$ cat src/rtl/down_counter_timer.sv
// Loadable down counter / interval timer with one-shot or periodic reload.
// Terminal count is flagged by a one-cycle registered tc pulse.
module down_counter_timer #(
  parameter int WIDTH = 4
) (
  input  logic             clk,
  input  logic             rst,
  input  logic             ld,
  input  logic [WIDTH-1:0] ldvalue,
  input  logic             en,
  input  logic             auto_reload,
  output logic [WIDTH-1:0] dout,
  output logic             tc,
  output logic             busy
);

  typedef enum logic {
    IDLE = 1'b0,
    RUN  = 1'b1
  } state_t;

  localparam logic [WIDTH-1:0] ONE  = WIDTH'(1);
  localparam logic [WIDTH-1:0] ZERO = '0;

  state_t           state_q, state_d;
  logic [WIDTH-1:0] dout_q, dout_d;
  logic [WIDTH-1:0] reload_q, reload_d;
  logic             tc_q, tc_d;

  always_ff @(posedge clk) begin
    if (rst) begin
      state_q  <= IDLE;
      dout_q   <= '0;
      reload_q <= '0;
      tc_q     <= 1'b0;
    end else begin
      state_q  <= state_d;
      dout_q   <= dout_d;
      reload_q <= reload_d;
      tc_q     <= tc_d;
    end
  end

  always_comb begin
    state_d  = state_q;
    dout_d   = dout_q;
    reload_d = reload_q;
    tc_d     = 1'b0;
    if (ld) begin
      reload_d = ldvalue;
      dout_d   = ldvalue;
      state_d  = (ldvalue != ZERO) ? RUN : IDLE;
    end else begin
      unique case (state_q)
        RUN: begin
          if (en) begin
            // dout is never 0 in RUN, so <=1 is the terminal count
            if (dout_q > ONE) begin
              dout_d = dout_q - ONE;
            end else begin
              tc_d = 1'b1;
              if (auto_reload) begin
                dout_d = reload_q;
              end else begin
                dout_d  = ZERO;
                state_d = IDLE;
              end
            end
          end
        end
        default: begin
        end
      endcase
    end
  end

  assign dout = dout_q;
  assign tc   = tc_q;
  assign busy = (state_q == RUN);

endmodule

$ cat config.mk
export PLATFORM = ihp-sg13g2
export DESIGN_NAME = down_counter_timer
export DESIGN_NICKNAME = d
export VERILOG_FILES = /design/src/rtl/down_counter_timer.sv
export SDC_FILE = /design/constraint.sdc
export NUM_CORES = 1
export LEC_CHECK = 0
export BUFFER_PORTS_ARGS = -buffer_cell sg13g2_buf_4
export CAP_MARGIN = 25
export CORE_AREA = 18 18 81 84
export DETAILED_ROUTE_END_ITERATION = 16
export DIE_AREA = 0 0 99 102
export GPL_TIMING_DRIVEN = 0
export HOLD_SLACK_MARGIN = 0.02
export PLACE_DENSITY = 0.47
export SYNTH_ARGS = -nofsm -noshare
export SYNTH_HDL_FRONTEND = slang
export SYNTH_SLANG_ARGS = --single-unit
$ cat constraint.sdc
create_clock -name clk -period 2.09 [get_ports clk]
set_clock_uncertainty 0.05 [all_clocks]
set_input_delay 0.3135 -clock clk [delete_from_list [all_inputs] [get_ports clk]]
set_output_delay 0.3135 -clock clk [all_outputs]
set_load 0.05 [all_outputs]
==> run summary, run 1 <==
The synthesized area per cell came out at 15.98 um^2. Setup slack after layout: 1.099 ns. Post-CTS repair changed the size of 0 cells. The setup total negative slack came out at 0 ns. Summing the areas of all compound-gate instances in the mapped netlist gives 13.55% of the synthesized area. In the routed design, unresolved DRC markers number 0. The relative max-transition margin is 93.06%. The library cell with the highest instance count after synthesis was sg13g2_dfrbpq_1.

The synthesized netlist devotes 34.80% of its cell area to simple gates. The footprint of the flip-flops and latches was 489.9 um^2. Clock latency on the worst-skew pair, taken at its later pin, is 0.17 ns. The core region is 4010 um^2. Using the TritonRoute via totals, the vias-per-cell ratio works out to 5.652. Walking the worst path, the cells encountered are buf_4.

Post-CTS timing repair inserted 0 buffers for setup. Dividing the detail-routed wire length by the instance count gives 23.25 um. Row generation in the floorplan step produced 17 rows. The sum of buffers and inverters on the critical path was 1; the HPWL reported at the end of detailed placement was 1594 um. Data arrives at the worst endpoint at 0.63 ns. The flow ran to the end, and the final reports show no timing, DRC or antenna violations. The logs give 0 for the count of final max-slew check failures and 10100 um^2 for the area of the die.

For the number of global-route vias before repair, the log shows 573. The largest net degree at the start of global routing was 9; the number of instances in the synthesized netlist was 62. Period utilization: 47.43%. The largest voltage drop on the vdd net is 1.642 mV, and the post-synthesis share of cell area spent on xor and xnor gates is 0%. The antenna diode instance count is 0, and the number of antenna violations at the first check in global routing is 0.

Height of the chip: 102 um. By count the netlist is led by 10 x sg13g2_dfrbpq_1, 7 x sg13g2_a21oi_1, 6 x sg13g2_nand2b_1, 5 x sg13g2_nand2_1, 5 x sg13g2_nor2_1. The die is 99 um wide. The buffer cell driving the clock tree root is sg13g2_buf_2. The final layout contains routed wiring with a total length of 2069 um. The kind of cell adding the most delay to the critical path was flip-flops. The tools report the effective utilization at floorplan as 24.71%. The run gives 10 as the total number of clock tree sinks. The global placement routability congestion came out at 0.4706. In the post-synthesis netlist, the biggest area contributors are sg13g2_dfrbpq_1 49%, sg13g2_a21oi_1 6.4%, sg13g2_nand2b_1 5.5%. Summed over all layers, the global routing overflow is 0. The minimum setup slack after placement was 1.004 ns; the share of cells above drive strength 1 was 21.35%.

Metal3 wirelength from detailed routing: 917 um. Setup repair after global routing left no endpoint under its margin. The worst path needs 0.9914 ns of the cycle, external delays included. The cell type contributing the most total cell area after synthesis was sg13g2_dfrbpq_1.

In the synthesized netlist, mux cells make up 0% of the area. The hold violation count in the final report was 0. At the worst endpoint, the required time is 1.73 ns. Class of the tightest hold or removal check: primary input to flip-flop.

The maximum fanout along the worst path was 8; the number of unique standard cell types used by synthesis was 24. STA classifies the critical path startpoint as a flip-flop. Tap insertion was completed with 0 tapcells.

In the final design database the tool counted 100 nets. Global routing consumed, over all layers together, 3.317% of the routing resources. The tools report the number of H-tree levels as 1. The total setup violations reported at the end of the flow is 0, and the part of the Yosys area used for sequential elements is 49.45%. The logs give 1.009 GHz for the highest attainable clock frequency and 3535 um for the global-route wire length before repair.

Critical path capture point type: an output port. The number of buffers inserted by hold repair at cts came out at 0. In the final routing, the length of wire on Metal2 measures 1099 um. Relative to the synthesized area, the layout overhead comes to 29.85%.

The tool flagged a number of max-cap violations equal to 0. The tools report the combined area of all synthesized cells as 990.7 um^2. Hold timing on the final database bottoms out at a slack of 0.2594 ns. After filler insertion, the fill cell instance count of the layout stands at 290. The tools report the count of synthesis-stage warnings from yosys as 1. The most used flip-flop cell after synthesis is sg13g2_dfrbpq_1. The final cell utilization of the core was 32.08%. 15 I/O pins were placed. The first detailed-routing pass ran for 4 iterations. After synthesis, the largest family of logic cells by area is simple AND/OR/NAND/NOR gates. The clock-pin slew on the worst setup and hold paths is 0.07 ns. The clock tree buffer depth is 2. The run gives 479.0 um^2 as the area of the multi-input gates.

TritonCTS built the clock tree. The tools report the overall power as 412.2 uW. The number of flip-flops and latches in the synthesized netlist came out at 10. The critical path's largest stage delay was 0.28 ns; the static leakage was 172.5 nW.

The post-route antenna net violation count came out at 0. For the pin with the worst max-slew slack, the measured transition is 0.1741 ns. The routed layout has 503 vias. Cell with the largest stage delay on the worst path: sg13g2_dfrbpq_1. The proportion of netlist area held by the largest area contributor is 49.45%. For the DRC marker count from the first detailed-route iteration, the log shows 42. The total power per unit cell area is 320.5 nW/um^2. The tools report the Metal4 layer wire length in the routed design as 29 um. Number of buffers created by CTS: 3.

Port buffering added 13 buffers. The setup path with the least slack is of type flip-flop to output port. The number of max-fanout violations in the final report was 0.
-- per-layer routing --
layer | part of all wire [%] | track usage (%)
Metal2 | 53 | 8.510
Metal3 | 44 | 5.091
Metal4 | 1.4 | 0
Metal5 | 1.1 | 0
-- power by group --
group	internal [mW]	switching (mW)
combinational	0.0271	0.0339
sequential	0.269	0.00867
clock	0.0287	0.0444
total	0.325	0.0870
-- final timing paths --
kind	start	end	slack (ns)	cells past startpoint
setup / recovery	dout[0]	dout[0]	1.10	1
hold / removal	rst	busy	0.26	2
setup reg to reg	dout[1]	dout[2]	1.12	4
hold reg to reg	reload_q[3]	reload_q[3]	0.27	2
-- stage by stage --
| step | instances | instance area (um^2) |
|---|---|---|
| 6_report | 89 | 1286 |
| 5_1_grt | 89 | 1286 |
| 4_1_cts | 89 | 1286 |
| 3_5_place_dp | 86 | 1259 |
| 3_3_place_gp | 84 | 1245 |
| 2_1_floorplan | 71 | 1056 |
-- sequential cells by signal, summed over array words and instances (netlist names) --
name	cells
reload_q	4
busy	1
tc	1
dout	4
-- cell families after synthesis --
| group | Yosys count |
|---|---|
| and+or+nand+nor | 36 |
| AOI/OAI and AO/OA | 13 |
| DFF | 10 |
| buffers and inverters | 2 |
| other | 1 |
-- placed cells by master, fill, tap and decap left out, drive strengths merged, types with 2 or more instances in the layout --
cell    count
buf        20
dfrbpq     10
tiehi      10
a21oi       7
nand2b      6
nand2       5
nor2        5
nor3        5
nor4        3
nand3b      2
o21ai       2
nor2b       2
a221oi      2
and2        2
or3         2
-- area by class of cell --
type / instances / area share (%)
buffer: 2 / 1.128
clock buffer: 3 / 2.116
multi-input combinational: 49 / 37.24
sequential: 10 / 38.08
tie: 10 / 5.642
timing repair buffer: 15 / 15.80
(Power assumes the default switching activity.)
==> run 2, diff against run 1 <==
==> constraint.sdc (replaced) <==
create_clock -name clk -period 1.02 [get_ports clk]
set_clock_uncertainty 0.05 [all_clocks]
set_input_delay 0.153 -clock clk [delete_from_list [all_inputs] [get_ports clk]]
set_output_delay 0.153 -clock clk [all_outputs]
set_load 0.05 [all_outputs]
==> run 2 against run 1 <==
Via count grew 0.80%. Worst setup slack lost 1.0 ns. Global-route usage is the same. Final cell count grew 2.2%. Cell area grew 1.1%. Largest cell class unchanged. Count of clock-buffer cells in the layout is the same. Clock power grew 110%. Routed wire length grew 0.48%. Critical path depth grew 3. Critical endpoint is now dout[2]. Sequential power grew 100%.
==> run summary, run 2 (synthesis results as in run 1) <==
Input and output buffers added on the ports amount to 13. The logs give 36 for the DRC marker count from the first detailed-route iteration and 507 for the overall via count from detail_route. Across the run, the number of max-cap violations was 0. Entering global routing, the biggest net connects 9 pins. The relative max-transition margin is 93.04%, and the hold violation count in the final report is 0. The routed design has 2079 um of wire. The die is 99 um wide. In this run the worst path has a maximum fanout of 7.

The library cell used most frequently in the layout, excluding fill and tap cells, is sg13g2_buf_4. For this design, the sink count on the clock tree is 10. Based on the critical path, the design can be clocked at up to 1.046 GHz.

The cell with the largest stage delay on the worst path was sg13g2_dfrbpq_1. The number of antenna violations at the first check in global routing was 0. In this run the vertical extent of the chip is 102 um.

Walking the worst path, the cells encountered are nor3_2, and2_2, a221oi_1, nor3_1. The tools report the data arrival time of the critical path as 0.95 ns. The global-route wire length before repair is 3535 um. The start point of the worst min-delay path was rst. The finished layout holds 91 standard cells, fillers aside. The clock latency on the worst-skew pair is 0.17 ns. The first TritonRoute pass finished after 3 iterations. No sink is reached through more buffers than the 2 on the longest clock path.

The number of global-route vias before repair came out at 573. The most critical setup path has its startpoint at dout[2]. The reg-to-reg startpoint is dout[2].

At the end of routability-driven placement, the weighted congestion stood at 0.4706. The count of instances resized after the clock tree is built is 0, and the count of standard-cell rows is 17. The worst setup path is launched from a flip-flop. The run gives 0 as the number of max-fanout violations in the final report. IR analysis of the VDD net gives a maximum drop of 3.449 mV.

The floorplan step defined a die boundary enclosing 10100 um^2. For the worst setup path, the data required time is 1.02 ns. The tools report the buffer cell driving the clock tree root as sg13g2_buf_2. After floorplanning, the core was sized to cover 4010 um^2. I/O pin count: 15.

The analysis attributes to cell leakage a power of 171.6 nW. Once placement completed, the tool counted placed cells totaling 86. The area added between synthesis and finish was 31.32%; the number of H-tree levels was 1. The start-to-end type of the worst setup path was flip-flop to flip-flop.

The wire-length estimate of the detail-placed layout is 1594 um. The net count of the finished layout is 102. On the worst path, the slowest cell contributes a delay of 0.26 ns. The total power per unit cell area was 653.5 nW/um^2. Of the cells placed in the final design, the portion with a size suffix greater than 1 is 20.88%. Post-route cell area: 1301 um^2. Class of the tightest hold or removal check: primary input to flip-flop.

The average via count per standard cell came out at 5.571. The number of remaining DRC errors is 0, and the post-route antenna net violation count is 0. Minimum clock period after layout: 0.9565 ns. Dividing the detail-routed wire length by the instance count gives 22.85 um. The number of clock buffers added by TritonCTS is 3. The number of well taps came out at 0.

The number of buffers inserted by hold repair at cts is 0. TritonCTS built the clock tree. In the layout the commonest cells are 13 x sg13g2_buf_4, 10 x sg13g2_dfrbpq_1, 10 x sg13g2_tiehi.

The period utilization came out at 93.77%. The logs give 0 for the final global-route overflow total and 0 for the count of final max-slew check failures. The flow ran to the end, and the final reports show no timing, DRC or antenna violations. The logs give 0 ns for the setup total negative slack and 0 for the antenna diode instance count.

After detailed placement, the total cell area comes to 1259 um^2. For the pin with the worst max-slew slack, the measured transition is 0.1746 ns. After clock tree synthesis, the clock-pin slew on the worst setup and hold paths is 0.07 ns.

Setup violations remaining at the end of the flow were counted as 0. The critical path capture point type is a flip-flop. Once the floorplan was initialized, standard cells occupied 24.71% of the core. In the global route stage, overall resource usage came out at 3.317%. Setup repair after global routing left no endpoint under its margin.
==> run 2: final timing paths <==
kind         cells after the start  slack, ns     endpoint
min                              2        0.1         busy
max reg2reg                      4       0.06      dout[2]
min reg2reg                      2       0.27  reload_q[3]
max                              4       0.06      dout[2]
==> run 2: critical path, delay by kind of cell (launching register included) <==
family / cells / cell delay [ns]
DFF: 1 / 0.26
and+or+nand+nor: 3 / 0.44
AOI/OAI and AO/OA: 1 / 0.08
==> run 2: layer usage <==
layer   routed length, um  track usage (%)  share of wire, %
Metal5                  0                0                 0
Metal4                 22                0               1.1
Metal3                944            5.091                45
Metal2               1112            8.510                53
==> run 2: final cells by class <==
cell class / instances / area (um^2)
fillers: 290 / 2709
flip-flops and latches: 10 / 489.9
multi-input cells: 49 / 479.0
repair buffers: 17 / 217.7
tie cells: 10 / 72.58
clock buffers: 3 / 27.22
plain buffers: 2 / 14.52
==> run 2: power breakdown <==
part	total [mW]	internal (mW)	switching, mW
Clock	0.152	0.0589	0.0932
Combinational	0.128	0.0581	0.0702
Sequential	0.569	0.552	0.0178
==> run 2: through the flow <==
stage / setup slack [ns] / utilization, % / total power [mW] / hold WS, ns
5_1_grt: 0.01431 / 32.44 / 0.8838 / 0.09026
4_1_cts: 0.04806 / 32.08 / 0.8545 / 0.09021
2_1_floorplan: 0.03920 / - / 0.6495 / 0.2088
3_3_place_gp: 0.05188 / 31.04 / 0.7017 / 0.2514
6_report: 0.06355 / 32.44 / 0.8502 / 0.09526
3_5_place_dp: 0.06766 / 31.40 / 0.7043 / 0.2554
==> run 2: what timing repair did <==
item / in CTS / in global routing
hold endpoints to repair: 0 / 0
setup buffers: 0 / 2
endpoints found under the setup margin: 0 / 2
==> run 3, diff against run 2 <==
--- a/config.mk
+++ b/config.mk
@@ -7,12 +7,13 @@
 export LEC_CHECK = 0
 export BUFFER_PORTS_ARGS = -buffer_cell sg13g2_buf_4
 export CAP_MARGIN = 25
-export CORE_AREA = 18 18 81 84
+export CORE_AREA = 17 17 80 83
 export DETAILED_ROUTE_END_ITERATION = 16
-export DIE_AREA = 0 0 99 102
+export DIE_AREA = 0 0 97 100
 export GPL_TIMING_DRIVEN = 0
 export HOLD_SLACK_MARGIN = 0.02
 export PLACE_DENSITY = 0.47
+export REMOVE_ABC_BUFFERS = 1
 export SYNTH_ARGS = -nofsm -noshare
 export SYNTH_HDL_FRONTEND = slang
 export SYNTH_SLANG_ARGS = --single-unit
==> run 3 against run 2 <==
Count of clock-buffer cells in the layout did not move. Critical endpoint unchanged. Utilization rose by 2.0 points. Highest routed layer is now Metal5. Sequential cell count did not move. Worst hold slack got worse by 0.029 ns. Worst setup slack barely moved. Largest cell class unchanged.
==> run summary, run 3 (synthesis results as in run 1) <==
The flow ran to the end, and the final reports show no timing, DRC or antenna violations. For the global routing usage on Metal3, the log shows 5.545%. Placeable core area: 3774 um^2. The number of antenna diodes in the final layout is 0. Buffer cell driving the clock tree root: sg13g2_buf_2. The logs give 93.12% for the relative max-transition margin and 3.075 mV for the largest voltage drop on the vdd net. The critical path capture point type was a flip-flop. The run gives 4 as the number of detailed-route iterations in the first pass. After clock tree synthesis, the repair step resized 0 gates. In the routed layout, each cell is associated on average with a via count of 5.744.

In the final design database the tool counted 101 nets. After detailed routing, the average wire length per cell comes to 22.80 um. Setup violations remaining at the end of the flow were counted as 0.

In this run, flip-flops and latches consume 67.9% of the power. The overall via count from detail_route is 517. OpenSTA, run right after detailed placement, puts the worst setup slack at -0.04553 ns. The run gives 0.06329 ns as the setup slack after layout. The run gives 3 as the number of buffers created by CTS.

The die is 97 um wide. After clock tree synthesis, the clock-pin slew on the worst setup and hold paths is 0.06 ns. The number of global-route vias before repair is 565, and the post-route cell area is 1301 um^2.

Entering global routing, the biggest net connects 9 pins. The longest clock path from root to sink contains 2 buffers. The first global-routing pass estimated 3427 um of wire. For this run, global-route usage on Metal2 was measured as 8.471%. For this block, the initial DRC count from the detailed router was 31. After global routing, the most crowded layer is Metal2. The tools report the global routing Metal4 resource utilization as 0%. The initial utilization of the core area, before any placement, comes to 26.25%. The run gives 158.2 nW as the static leakage. In this run the remaining antenna-violating nets after routing total 0. For this design the ratio of total power to cell area is 645.6 nW/um^2. The number of well taps is 0, and the net load switching power is 170.6 uW. Summing all placed instances gives a cell area of 1266 um^2. In this run, post-CTS hold repair placed 0 buffers.

The count of buffers added by post-CTS timing repair for setup is 0. The maximum fanout along the worst path is 8, and the data arrival time of the critical path is 0.94 ns. The floorplan step defined a die boundary enclosing 9700 um^2. The run gives 0.16 ns as the clock latency on the worst-skew pair. The final cell utilization of the core was 34.47%; the transition time at the pin with the least slew margin was 0.1726 ns. The path class of the tightest hold or removal check is primary input to flip-flop. For the number of H-tree levels, the log shows 1. After layout, the minimum clock period comes to 0.9567 ns. The tools report the number of antenna violations at the first check in global routing as 0. The tools report the global-route usage over all layers as 3.399%. Data on the critical path is required at its endpoint by 1.00 ns.

For the count of final max-slew check failures, the log shows 0. The I/O pin count is 15. Summed over all layers, the global routing overflow is 0.

Relative to the synthesized area, the layout overhead comes to 31.32%. The height of the chip works out to 100 um. The run gives 15.2% as the portion of total power attributed to combinational logic. In the layout the commonest cells are 14 x sg13g2_buf_4, 10 x sg13g2_dfrbpq_1, 10 x sg13g2_tiehi. In this run switching power makes up 20.31% of total power.

The number of remaining DRC errors is 0. The count of standard-cell rows is 16, and the number of max-fanout violations in the final report is 0. The tools report the hold violation count in the final report as 0. The worst setup path is launched from a flip-flop.

Setup repair after global routing left no endpoint under its margin. For this design, the sink count on the clock tree is 10. Dividing the final minimum period by the clock period gives 93.79%. The port buffer count came out at 14.

The share of power burned in the clock network came out at 16.9%. The post-route netlist has 22.22% of its cells at a drive strength greater than 1. Routability-driven placement finished with a final weighted congestion of 0.4524.

HPWL reported at the end of detailed placement: 1634 um. The critical path is of the flip-flop to flip-flop type. Cell-internal power: 669.1 uW.

TritonCTS built the clock tree. The most common cell after layout, fill and taps aside was sg13g2_buf_4. For this run, the top clock speed supported by timing is 1.045 GHz. The run gives 0 as the number of violations of the max-capacitance limit.

After detailed routing, the total wire length is 2052 um.
## run 3: cell count changes in the layout (fill, tap and decap cells not counted)
| cell | previous run | this run |
|---|---|---|
| sg13g2_buf_1 | 6 | 4 |
| sg13g2_buf_4 | 13 | 14 |
## run 3: worst max-delay path, stage by stage (launching register included)
cell and delay, ns:
sg13g2_dfrbpq_1 0.26, sg13g2_nor3_2 0.17, sg13g2_and2_2 0.16, sg13g2_a221oi_1 0.08, sg13g2_nor3_1 0.10
## run 3: layer usage
layer,routed length (um),vias up
Metal4,20,2
Metal3,918,11
Metal1,-,280
Metal5,14,-
Metal2,1099,224
## run 3: power groups by stage
stage	Clock (mW)	Sequential, mW	Combinational (mW)
2_1_floorplan	0	0.598	0.0466
3_3_place_gp	0	0.579	0.123
3_5_place_dp	0	0.579	0.127
4_1_cts	0.151	0.570	0.127
5_1_grt	0.168	0.572	0.141
6_report	0.142	0.570	0.128
## run 3: metrics by stage
stage	TNS (ns)	instances	power (mW)	hold slack [ns]
after detailed placement	-0.1083	86	0.7059	0.2418
after global routing	0	90	0.8805	0.04677
after floorplan	0	69	0.6445	0.1557
after global placement	0	83	0.7016	0.2443
final	0	90	0.8398	0.06668
after CTS	0	89	0.8476	0.05989
## run 3: layout make-up
class | count | area, um^2
clock buffer | 3 | 27.22
fill | 264 | 2473
multi-input combinational | 49 | 479.0
sequential | 10 | 489.9
tie | 10 | 72.58
timing repair buffer | 18 | 232.2
## run 3: final timing paths
kind	slack [ns]	to	cells after the start	from
worst max-delay path	0.06	dout[2]	4	dout[1]
worst min-delay path	0.07	reload_q[0]	2	rst
worst max register to register	0.06	dout[2]	4	dout[1]
worst min register to register	0.26	reload_q[0]	2	reload_q[0]
